`src/rtl/belt_pkg.sv`:
```
// Shared types for the belt packing stage: belt ids, packer FSM states and
// the quality threshold that splits goods onto belt A / belt B upstream.
package belt_pkg;

    localparam int QW_DEFAULT     = 7;
    localparam int QUALITY_THRESH = 61;

    typedef logic [QW_DEFAULT-1:0] quality_t;

    typedef enum logic {
        BELT_A = 1'b0,
        BELT_B = 1'b1
    } belt_id_e;

    typedef enum logic [1:0] {
        IDLE = 2'd0,
        FILL = 2'd1,
        EMIT = 2'd2
    } pack_state_e;

    // Round-robin pick: on a tie the belt that did not win last time goes.
    function automatic belt_id_e pick_belt(input logic cand_a, input logic cand_b,
                                           input belt_id_e rr_last);
        if (cand_a && cand_b) begin
            return (rr_last == BELT_A) ? BELT_B : BELT_A;
        end
        return cand_a ? BELT_A : BELT_B;
    endfunction

endpackage

```
`src/rtl/belt_fifo.sv`:
```
// First-word-fall-through item FIFO for one belt. A push into a full FIFO is
// accepted when a pop happens in the same cycle.
module belt_fifo #(
    parameter int DEPTH = 8,
    parameter int QW    = 7
) (
    input  logic                         clk,
    input  logic                         rst,
    input  logic                         push,
    input  logic [QW-1:0]                din,
    input  logic                         pop,
    output logic [QW-1:0]                dout,
    output logic [$clog2(DEPTH+1)-1:0]   count,
    output logic                         full,
    output logic                         empty
);

    localparam int AW = $clog2(DEPTH);
    localparam int CW = $clog2(DEPTH+1);

    logic [QW-1:0] mem [DEPTH];
    logic [AW-1:0] wptr;
    logic [AW-1:0] rptr;
    logic          do_push;
    logic          do_pop;

    assign full    = (count == CW'(DEPTH));
    assign empty   = (count == '0);
    assign do_pop  = pop & ~empty;
    assign do_push = push & (~full | do_pop);
    assign dout    = mem[rptr];

    always_ff @(posedge clk) begin
        if (rst) begin
            wptr  <= '0;
            rptr  <= '0;
            count <= '0;
        end else begin
            if (do_push) wptr <= wptr + AW'(1);
            if (do_pop)  rptr <= rptr + AW'(1);
            case ({do_push, do_pop})
                2'b10:   count <= count + CW'(1);
                2'b01:   count <= count - CW'(1);
                default: count <= count;
            endcase
        end
    end

    always_ff @(posedge clk) begin
        if (do_push) mem[wptr] <= din;
    end

endmodule

```
`src/rtl/belt_box_packer.sv`:
```
// Packs BOX_SIZE consecutive items from one belt into a box and reports the
// box summary (belt, count, sum/min/max) to the dispatch stage.
module belt_box_packer
    import belt_pkg::*;
#(
    parameter int BOX_SIZE = 4,
    parameter int DEPTH    = 8,
    parameter int QW       = 7
) (
    input  logic                              clk,
    input  logic                              rst,
    input  logic                              valid_belt_a,
    input  logic [QW-1:0]                     belt_a,
    input  logic                              valid_belt_b,
    input  logic [QW-1:0]                     belt_b,
    input  logic                              flush,
    output logic                              box_valid,
    input  logic                              box_ready,
    output logic                              box_belt,
    output logic [$clog2(BOX_SIZE+1)-1:0]     box_count,
    output logic [QW+$clog2(BOX_SIZE+1)-1:0]  box_sum,
    output logic [QW-1:0]                     box_min,
    output logic [QW-1:0]                     box_max,
    output logic                              ovf_a,
    output logic                              ovf_b,
    output logic                              busy,
    output pack_state_e                       dbg_state
);

    localparam int CW = $clog2(BOX_SIZE+1);
    localparam int SW = QW + CW;
    localparam int FW = $clog2(DEPTH+1);

    logic [FW-1:0] cnt_a, cnt_b, pick_cnt;
    logic [QW-1:0] dout_a, dout_b, item;
    logic          full_a, full_b, empty_a, empty_b;
    logic          wr_a, wr_b, pop_a, pop_b;
    logic          cand_a, cand_b, last_pop;
    logic [CW-1:0] fill_n;
    belt_id_e      pick;

    pack_state_e   state, state_nxt;
    belt_id_e      sel, rr_last;
    logic [CW-1:0] target, popped;
    logic [SW-1:0] acc_sum;
    logic [QW-1:0] acc_min, acc_max;
    logic          flush_pending, ovf_a_q, ovf_b_q;

    assign pop_a = (state == FILL) && (sel == BELT_A);
    assign pop_b = (state == FILL) && (sel == BELT_B);
    assign wr_a  = valid_belt_a & (~full_a | pop_a);
    assign wr_b  = valid_belt_b & (~full_b | pop_b);

    belt_fifo #(.DEPTH(DEPTH), .QW(QW)) u_fifo_a (
        .clk(clk), .rst(rst), .push(wr_a), .din(belt_a), .pop(pop_a),
        .dout(dout_a), .count(cnt_a), .full(full_a), .empty(empty_a)
    );

    belt_fifo #(.DEPTH(DEPTH), .QW(QW)) u_fifo_b (
        .clk(clk), .rst(rst), .push(wr_b), .din(belt_b), .pop(pop_b),
        .dout(dout_b), .count(cnt_b), .full(full_b), .empty(empty_b)
    );

    assign cand_a   = (cnt_a >= FW'(BOX_SIZE)) | (flush_pending & ~empty_a);
    assign cand_b   = (cnt_b >= FW'(BOX_SIZE)) | (flush_pending & ~empty_b);
    assign pick     = pick_belt(cand_a, cand_b, rr_last);
    assign pick_cnt = (pick == BELT_A) ? cnt_a : cnt_b;
    assign fill_n   = (pick_cnt >= FW'(BOX_SIZE)) ? CW'(BOX_SIZE) : CW'(pick_cnt);
    assign item     = (sel == BELT_A) ? dout_a : dout_b;
    assign last_pop = (popped == target - CW'(1));

    // Handshake: a box transfers on the edge where box_valid && box_ready;
    // while box_valid is high without box_ready every box_* output holds.
    always_comb begin
        state_nxt = state;
        case (state)
            IDLE:    if (cand_a || cand_b) state_nxt = FILL;
            FILL:    if (last_pop)         state_nxt = EMIT;
            EMIT:    if (box_ready)        state_nxt = IDLE;
            default: state_nxt = IDLE;
        endcase
    end

    always_ff @(posedge clk) begin
        if (rst) begin
            state         <= IDLE;
            sel           <= BELT_A;
            rr_last       <= BELT_B;
            target        <= '0;
            popped        <= '0;
            acc_sum       <= '0;
            acc_min       <= '0;
            acc_max       <= '0;
            flush_pending <= 1'b0;
            ovf_a_q       <= 1'b0;
            ovf_b_q       <= 1'b0;
        end else begin
            state <= state_nxt;
            if (valid_belt_a && !wr_a) ovf_a_q <= 1'b1;
            if (valid_belt_b && !wr_b) ovf_b_q <= 1'b1;
            flush_pending <= flush | (flush_pending & ~((state == IDLE) & empty_a & empty_b));
            case (state)
                IDLE: begin
                    if (cand_a || cand_b) begin
                        sel     <= pick;
                        rr_last <= pick;
                        target  <= fill_n;
                        popped  <= '0;
                        acc_sum <= '0;
                        acc_min <= '1;
                        acc_max <= '0;
                    end
                end
                FILL: begin
                    popped  <= popped + CW'(1);
                    acc_sum <= acc_sum + SW'(item);
                    if (item < acc_min) acc_min <= item;
                    if (item > acc_max) acc_max <= item;
                end
                default: ;
            endcase
        end
    end

    assign box_valid = (state == EMIT);
    assign box_belt  = sel;
    assign box_count = target;
    assign box_sum   = acc_sum;
    assign box_min   = acc_min;
    assign box_max   = acc_max;
    assign ovf_a     = ovf_a_q;
    assign ovf_b     = ovf_b_q;
    assign busy      = (state != IDLE) | flush_pending;
    assign dbg_state = state;

endmodule

```
`config.mk`:
```
export PLATFORM = asap7
export DESIGN_NAME = belt_box_packer
export DESIGN_NICKNAME = d
export VERILOG_FILES = /design/src/rtl/belt_pkg.sv /design/src/rtl/belt_fifo.sv /design/src/rtl/belt_box_packer.sv
export SDC_FILE = /design/constraint.sdc
export NUM_CORES = 1
export LEC_CHECK = 0
export BUFFER_PORTS_ARGS = -buffer_cell BUFx2_ASAP7_75t_R
export CORE_MARGIN = 1.5
export CORE_UTILIZATION = 33
export CORNER = BC
export DETAILED_ROUTE_END_ITERATION = 8
export PLACE_DENSITY = 0.48
export SYNTH_ARGS = -nofsm -noshare
export SYNTH_HDL_FRONTEND = slang
export SYNTH_HIERARCHICAL = 1
export SYNTH_MINIMUM_KEEP_SIZE = 0
export SYNTH_SLANG_ARGS = --single-unit
```
`constraint.sdc`:
```
# times in ps, capacitances in fF
create_clock -name clk -period 390 [get_ports clk]
set_input_delay 39 -clock clk [delete_from_list [all_inputs] [get_ports clk]]
set_output_delay 39 -clock clk [all_outputs]
set_load 1 [all_outputs]
```
==> metrics.txt, run 1 <==
Detailed Route WL 3090 µm; top post-synthesis cells by area DFFHQNx1 37%, AND3x1 8.5%, AO21x1 7.2%, INVx1 5.4%, AO21x2 5.2%; Final ANT Viol Nets 0; syn nets 1158; drt drc 0; post-synth top area share 0.368; Seq/Total Area, Yosys 0.368; final hold viol count 0; leading area contributor after synthesis DFFHQNx1; Max Clk Rate 2720 MHz; detailed-route wire length per cell 2.30 µm; Sw Share 0.365; number of global-route vias before repair 8727; NetSw 1040 µW; nets 1201; Yosys warning total 34; CTS Sinks 175; syn_area_per_cell 0.122 µm²; FILL cells 2024; clk slew on worst S/H paths 14 ps; Routed M3 length 1510 µm; Rel. slew slack 0.652; post-CTS setup buffers 0; Final Cycle Share 0.942; Placer Congestion 0.546; crit path kind reg2reg; maximum VDD drop 5.02 mV; asr flop ratio synth 0; first-pass GRT wire length 4740 µm; max-cap violations 0; CTS tree built; Clock Power Share 0.216; outcome finished, final reports clean; via/cell ratio 7.12; wire length on M4 123 µm; Syn Std Cell Area 139 µm²; grt ovf 0; Post-Syn Instances 1136; P&R area growth vs syn 6.92%; Synth Register Bits 175; internal power 1810 µW; H-Tree Depth 4; min Tclk post-route 367 ps; crit path DAT 420 ps; Worst Hold Class in2reg; worst skew pair latency 66 ps; Die Width 23.5 µm; All-Layer GR Usage 0.0669; Setup Skew 5.57 ps; DP Wirelength 2150 µm; Via Count 9554; PortBufs 53; Leak 0.0973 µW; pwr dens 19200 nW/µm²; Final Util 0.358; Worst Tran Pin Value 112 ps; Startpoint Class flop; Die Span Y 23.5 µm; IO Pins 54; wire length on M2 1390 µm; Final Slew Violations 0; die area 552 µm²; n_diodes 0; layout cell share with drive strength beyond 1 0.305; Core Rows 75; Worst R2R Setup Slack 23 ps; WP data required 443 ps; clock buffer depth 2; Core Area 414 µm²; crit-path max FO 16; RSZ-0062 raised after global routing false; TritonCTS Buffers 17; 1st-iter DRT viols 255; Main synth FF type DFFHQNx1; setup TNS 0 ps; Setup crit end kind flop; initial core utilization 0.335; Cell variety after synth 46; sequential power share 0.354; Pre-antenna DRT Iters 5; Root Driver BUFx4; Combinational Power Share 0.430; Synth top cells by count 175 x DFFHQNx1, 170 x INVx1, 134 x AND3x1, 114 x AO21x1, 80 x NAND2x1; top-count cell post-synth DFFHQNx1; largest net degree at the start of global routing 37; final setup fails 0
[cells in the final DEF (no fill, tap or decap), types with 5 or more instances in the layout]
master    synthesis  final
AO22x1            5      5
OA211x2          54     54
DFFHQNx1        175    175
BUFx10            0     16
AO21x1          114    114
INVx1           170    170
AND4x2            7      7
BUFx2            27     70
OAI21x1          13     13
OA31x2            7      7
NOR2x1           51     51
OR3x1            35     35
AND4x1           14     14
OA21x2           31     31
AND2x2           32     32
AO21x2           70     70
OR4x1             6      6
XNOR2x2          10     10
AND3x1          134    134
NAND2x1          80     80
AOI21x1          12     12
BUFx3             6     13
[registers in the layout (all words and copies together) (netlist names), 4 cells and up, named ones only]
| register | flops |
|---|---|
| box_min | 7 |
| u_fifo_a/count | 4 |
| u_fifo_b/count | 4 |
| u_fifo_a/mem | 56 |
| u_fifo_b/mem | 56 |
| box_max | 7 |
| box_sum | 10 |
[layer usage]
layer  share of wire  GRT usage
M2              0.45      0.161
M3              0.49      0.134
M4             0.040     0.0130
M5             0.022     0.0169
M6                 0          0
M7                 0          0
[power groups by stage]
stage | clock [µW] | sequential, µW | combinational, µW
after detailed placement | 0 | 1030 | 1220
final | 618 | 1010 | 1230
after floorplan | 0 | 1000 | 1150
after global placement | 0 | 1030 | 1220
after global routing | 648 | 1020 | 1290
after CTS | 630 | 1010 | 1230
[area by class of cell]
| type | count | area (µm²) | share of cell area |
|---|---|---|---|
| Clock buffer | 23 | 4.51 | 0.0304 |
| Clock inverter | 9 | 0.846 | 0.00570 |
| Inverter | 172 | 7.61 | 0.0513 |
| Multi-Input combinational cell | 728 | 73.4 | 0.495 |
| Sequential cell | 175 | 51.0 | 0.344 |
| Tap cell | 150 | 4.37 | 0.0295 |
| Timing Repair Buffer | 85 | 6.53 | 0.0441 |
[worst max-delay path, cell delays in order, from the launching register on]
cell and delay [ps]:
DFFHQNx1 50, BUFx3 31, NAND2x1 11, OA211x2 20, AO21x1 11, OA21x2 17, AND2x2 15, AO21x1 40
AOI211x1 26, OA22x2 25, OR3x1 20, AO221x1 39, OR5x1 40, OAI21x1 7
[worst paths after layout]
kind / to / depth (start not counted) / start
max: box_max[6]$_SDFFE_PP0P_ / 13 / flop
min: popped[2]$_SDFFE_PP0P_ / 2 / rst
max reg2reg: box_max[6]$_SDFFE_PP0P_ / 13 / flop
min reg2reg: box_sum[6]$_SDFFE_PP0P_ / 1 / box_sum[6]$_SDFFE_PP0P_
[cells by family after synthesis]
kind of cell             Yosys count  synth area share
AO/OA/AOI/OAI                    328             0.255
adder cells (fa/ha/maj)            6           0.00673
AND/OR/NAND/NOR                  380             0.251
XOR/XNOR                          14            0.0162
flip-flops                       175             0.368
buffers and inverters            233             0.103
[per-stage QoR]
stage | area, µm² | instances | total power, µW | hold slack [ps] | worst slack (ps)
2_1_floorplan | 139 | 1136 | 2150 | 35.3 | 29.1
3_3_place_gp | 142 | 1293 | 2260 | 40.6 | 23.7
3_5_place_dp | 142 | 1293 | 2260 | 41.7 | 22.1
4_1_cts | 148 | 1342 | 2870 | 4.84 | 17.9
5_1_grt | 148 | 1342 | 2950 | 6.72 | 8.68
6_report | 148 | 1342 | 2850 | 10.1 | 22.8
[what timing repair did]
item,4_1_cts,5_1_grt
hold buffers,17,0
endpoints found under the setup margin,0,0
hold endpoints to repair,19,0
resized for setup,0,0
(Power assumes the default switching activity.)
==> run 2: changes to the inputs <==
- ABC_AREA: default -> 1
==> run 2 against run 1 <==
Setup slack improved by 18 ps. Critical path type unchanged. Sequential share of layout area shrank 1.3 points. Synthesized area increased by 2.6%. Non-clock buffer count fell by 18.
==> metrics.txt, run 2 <==
outcome finished, final reports clean; Max Clk Rate 2860 MHz; post-synth top area share 0.359; reg-to-reg endpoint box_max[4]$_SDFFE_PP0P_; Leak 0.0923 µW; asr flop ratio synth 0; number of global-route vias before repair 8842; post-CTS setup buffers 0; Syn Std Cell Area 142 µm²; Final Slew Violations 0; Synth top cells by count 272 x AO21x1, 175 x DFFHQNx1, 154 x OAI21x1, 113 x INVx1, 108 x NAND2x1; final worst slack 40.5 ps; layout cell share with drive strength beyond 1 0.176; clock buffer depth 2; leading area contributor after synthesis DFFHQNx1; Worst R2R Setup Slack 41 ps; pwr dens 23200 nW/µm²; setup TNS 0 ps; Die Span Y 23.8 µm; All-Layer GR Usage 0.0684; Worst Tran Pin Value 126 ps; sequential power share 0.326; max-cap violations 0; P&R area growth vs syn 8.37%; largest net degree at the start of global routing 34; Post-Syn Instances 1150; Main synth FF type DFFHQNx1; maximum VDD drop 6.83 mV; final setup fails 0; Setup Skew 5.99 ps; initial core utilization 0.334; clk slew on worst S/H paths 15 ps; Sw Share 0.422; Core Area 426 µm²; Pre-antenna DRT Iters 3; drt drc 0; top-count cell post-synth AO21x1; CTS Sinks 175; IO Pins 54; wire length on M4 139 µm; Rel. slew slack 0.605; post-CTS sizing 0; Critical Path End box_max[4]$_SDFFE_PP0P_; Placer Congestion 0.557; nets 1210; worst skew pair latency 68 ps; top post-synthesis cells by area DFFHQNx1 36%, AO21x1 17%, OAI21x1 13%, NAND2x1 6.6%, NOR2x1 4.4%; n_diodes 0; grt ovf 0; TritonCTS Buffers 17; Final Cycle Share 0.896; 1st-iter DRT viols 175; Final ANT Viol Nets 0; die area 565 µm²; Root Driver BUFx4; WP data required 447 ps; via/cell ratio 7.11; Startpoint Class flop; Worst Hold Class in2reg; Reg2Reg Depth 17; Setup crit end kind flop; internal power 2060 µW; Setup WS pre-CTS 41.3 ps; syn nets 1172; Seq/Total Area, Yosys 0.359; Yosys warning total 34; Core Rows 76; most common cell after layout, fill and taps aside AO21x1; Clock Power Share 0.185; most frequent cells in the layout 272 x AO21x1, 175 x DFFHQNx1, 154 x OAI21x1; CTS Hold Bufs 2; H-Tree Depth 4; Die Width 23.8 µm; Detailed Route WL 3150 µm; crit path kind reg2reg; crit path DAT 406 ps; Routed M3 length 1490 µm; HP Start belt_b[1]; Final Util 0.362; Combinational Power Share 0.488; CTS tree built; syn_area_per_cell 0.124 µm²; crit-path max FO 19; DP Wirelength 2290 µm; Synth Register Bits 175; Via Count 9624; detailed-route wire length per cell 2.32 µm; worst hold-check slack 9.75 ps; PortBufs 53; min Tclk post-route 349 ps; RSZ-0062 raised after global routing false; Cell variety after synth 33; NetSw 1510 µW; wire length on M2 1440 µm; final hold viol count 0; first-pass GRT wire length 4830 µm
==> run 2: per-stage QoR <==
stage / area, µm² / cells / total power [µW]
global route: 154 / 1353 / 3720
finish: 154 / 1353 / 3570
floorplan: 142 / 1150 / 2750
global placement: 147 / 1319 / 2950
CTS: 154 / 1353 / 3600
detailed placement: 147 / 1319 / 2950
==> run 2: area by class of cell <==
| cell class | instances | area (µm²) |
|---|---|---|
| fill | 2127 | 271 |
| multi-input combinational | 805 | 81.1 |
| sequential | 175 | 51.0 |
| inverter | 122 | 5.55 |
| timing repair buffer | 67 | 5.06 |
| tap | 152 | 4.43 |
| clock buffer | 19 | 4.24 |
| clock inverter | 13 | 2.77 |
==> run 2: metal layers <==
metal  share of wire  global-route usage
M4             0.044              0.0168
M5             0.022              0.0180
M3              0.48               0.131
M2              0.46               0.168
M6                 0                   0
M7                 0                   0
==> run 2: kinds of logic after synthesis <==
| kind of cell | after synthesis | synth area share |
|---|---|---|
| AO/OA/AOI/OAI | 495 | 0.350 |
| XOR/XNOR | 11 | 0.0124 |
| adder cells (fa/ha/maj) | 2 | 0.00287 |
| buffers and inverters | 170 | 0.0713 |
| flip-flops | 175 | 0.359 |
| AND/OR/NAND/NOR | 297 | 0.205 |
==> run 2: worst max-delay path, stage by stage (launching register included) <==
cell      delay [ps]
DFFHQNx1          40
INVx1             39
BUFx3             34
AO21x1            17
AO21x1            16
NAND2x1           20
INVx1             19
NAND2x2           13
NAND2x2           13
NAND2x1           16
INVx1              9
NOR2x1            13
OAI21x1            9
OAI21x1           14
INVx2              7
OAI21x1           28
NOR2x1            15
NOR2x1             9
==> run 2: worst min path at each step <==
stage	slack, ps	cells past startpoint	end
3_3_place_gp	43	2	u_fifo_a/mem[3][2]$_DFFE_PP_
4_1_cts	5	5	dbg_state[1]$_SDFFE_PP0P_
2_1_floorplan	35	1	u_fifo_a/count[0]$_SDFFE_PP0P_
6_report	10	3	u_fifo_b/mem[7][1]$_DFFE_PP_
5_1_grt	5	3	u_fifo_b/mem[6][0]$_DFFE_PP_
3_5_place_dp	43	2	u_fifo_a/mem[3][1]$_DFFE_PP_
==> run 2: power by group through the flow <==
stage | registers, µW | clock network [µW] | logic (µW)
CTS | 1170 | 674 | 1760
global placement | 1190 | 0 | 1750
floorplan | 1170 | 0 | 1580
detailed placement | 1190 | 0 | 1760
finish | 1170 | 662 | 1750
global route | 1180 | 695 | 1850
==> run 3: changes to the inputs <==
- CORE_UTILIZATION: 33 -> 40
- PLACE_DENSITY: 0.48 -> 0.56
==> run 3 against run 2 <==
Worst hold slack better by 0.33 ps. Via count is 1.9% higher. Total power is 0.84% higher. Fmax is 1.9% higher. Combinational power hardly changed. Register-to-register slack better by 7 ps. First-iteration DRC count is 30% higher. Sequential power hardly changed. Global-route usage is 0.81 points higher. Design area is 0.66% lower.
==> metrics.txt, run 3 (synthesis results as in run 2) <==
outcome finished, final reports clean; Worst Path Buf+Inv 5; Crit-path slowest cell DFFHQNx1; IO Pins 54; grt ovf 0; register area 51.0 µm²; number of global-route vias before repair 8805; clock buffer depth 2; n_diodes 0; final hold viol count 0; Rel. slew slack 0.625; setup TNS 0 ps; WP data required 445 ps; Via Count 9805; Clock Power Share 0.191; detailed-route wire length per cell 2.26 µm; P&R area growth vs syn 7.65%; Startpoint Class flop; most common cell after layout, fill and taps aside AO21x1; Crit path max-delay family buffers and inverters; max-cap violations 0; Pre-antenna DRT Iters 3; Die Span Y 21.9 µm; Max Clk Rate 2920 MHz; Levels on crit path 17; die area 478 µm²; layout cell share with drive strength beyond 1 0.176; CTS tree built; sequential power share 0.323; TritonCTS Buffers 17; Placer Congestion 0.566; most frequent cells in the layout 272 x AO21x1, 175 x DFFHQNx1, 154 x OAI21x1; Leak 0.0927 µW; Final Cycle Share 0.879; RSZ-0062 raised after global routing false; largest net degree at the start of global routing 34; internal power 2120 µW; FILL cells 1786; CP cell instances INVx1 > BUFx3 > AO21x1 > AO21x1 > NAND2x1 > INVx1 > NAND2x2 > NAND2x2 > NAND2x1 > INVx1 > NOR2x1 > OAI21x1 > OAI21x1 > INVx2 > OAI21x1 > NOR2x1 > NOR2x1; min Tclk post-route 343 ps; Core Area 351 µm²; Setup Skew 5.22 ps; worst hold-check slack 10.1 ps; Sw Share 0.413; final setup fails 0; drt drc 0; post-CTS sizing 0; pwr dens 23500 nW/µm²; maximum VDD drop 5.33 mV; Worst Tran Pin Value 120 ps; H-Tree Depth 4; Placed Area 147 µm²; crit-path max FO 17; DP Wirelength 2200 µm; Worst Hold Class in2reg; final worst slack 47.0 ps; CTS Sinks 175; Setup crit end kind flop; Setup WS pre-CTS 50.0 ps; Detailed Route WL 3030 µm; initial core utilization 0.405; clk slew on worst S/H paths 17 ps; design area 153 µm²; Final ANT Viol Nets 0; Combinational Power Share 0.487; worst hold path depth 4; crit path DAT 398 ps; Core Rows 69; nets 1211; area of the multi-input gates 81.1 µm²; PortBufs 53; Die Width 21.9 µm; 1st-iter DRT viols 227; crit path kind reg2reg; Reg2Reg Depth 17; CP peak stage delay 40 ps; Root Driver BUFx4; first-pass GRT wire length 4710 µm; worst skew pair latency 66 ps; via/cell ratio 7.32; All-Layer GR Usage 0.0765; Final Slew Violations 0; NetSw 1490 µW
run 3: final timing paths:
kind                                      from                            to  slack, ps
hold / removal                           flush      flush_pending$_SDFF_PP0_         10
setup / recovery                          flop       box_max[5]$_SDFFE_PP0P_         47
hold reg to reg   u_fifo_a/mem[3][5]$_DFFE_PP_  u_fifo_a/mem[3][5]$_DFFE_PP_         43
setup reg to reg                          flop       box_max[5]$_SDFFE_PP0P_         47
run 3: metrics by stage:
step / power, µW / util / std cells
after floorplan: 2750 / - / 1150
after global placement: 2940 / 0.418 / 1306
after detailed placement: 2940 / 0.418 / 1306
after CTS: 3620 / 0.436 / 1340
after global routing: 3730 / 0.436 / 1340
final: 3600 / 0.436 / 1340
run 3: final cells by class:
type / count / area share
clock buffers: 23 / 0.0336
clock inverters: 9 / 0.00761
inverters: 122 / 0.0363
multi-input cells: 805 / 0.530
flip-flops and latches: 175 / 0.333
well taps: 138 / 0.0263
repair buffers: 68 / 0.0336
run 3: worst reg2reg max path, delay by kind of cell, from the launching register on:
family | cells | stage delay [ps]
AOI/OAI and AO/OA | 5 | 87
and+or+nand+nor | 7 | 101
DFF | 1 | 40
buffers and inverters | 5 | 106
run 3: repair_timing:
| action | CTS | global route |
|---|---|---|
| endpoints found under the hold margin | 1 | 0 |
| endpoints found under the setup margin | 0 | 0 |
| setup buffers | 0 | 0 |
| hold buffers | 2 | 0 |
run 3: routing by layer:
metal  global-route usage  wire (µm)
M4                 0.0187        184
M7                      0          0
M5                 0.0140         49
M2                  0.189       1330
M6                      0          0
M3                  0.150       1470
run 3: power groups by stage:
stage	Clock, µW	Combinational, µW	Sequential [µW]
2_1_floorplan	0	1580	1170
3_3_place_gp	0	1750	1190
3_5_place_dp	0	1760	1190
4_1_cts	694	1760	1160
5_1_grt	715	1840	1170
6_report	688	1750	1160
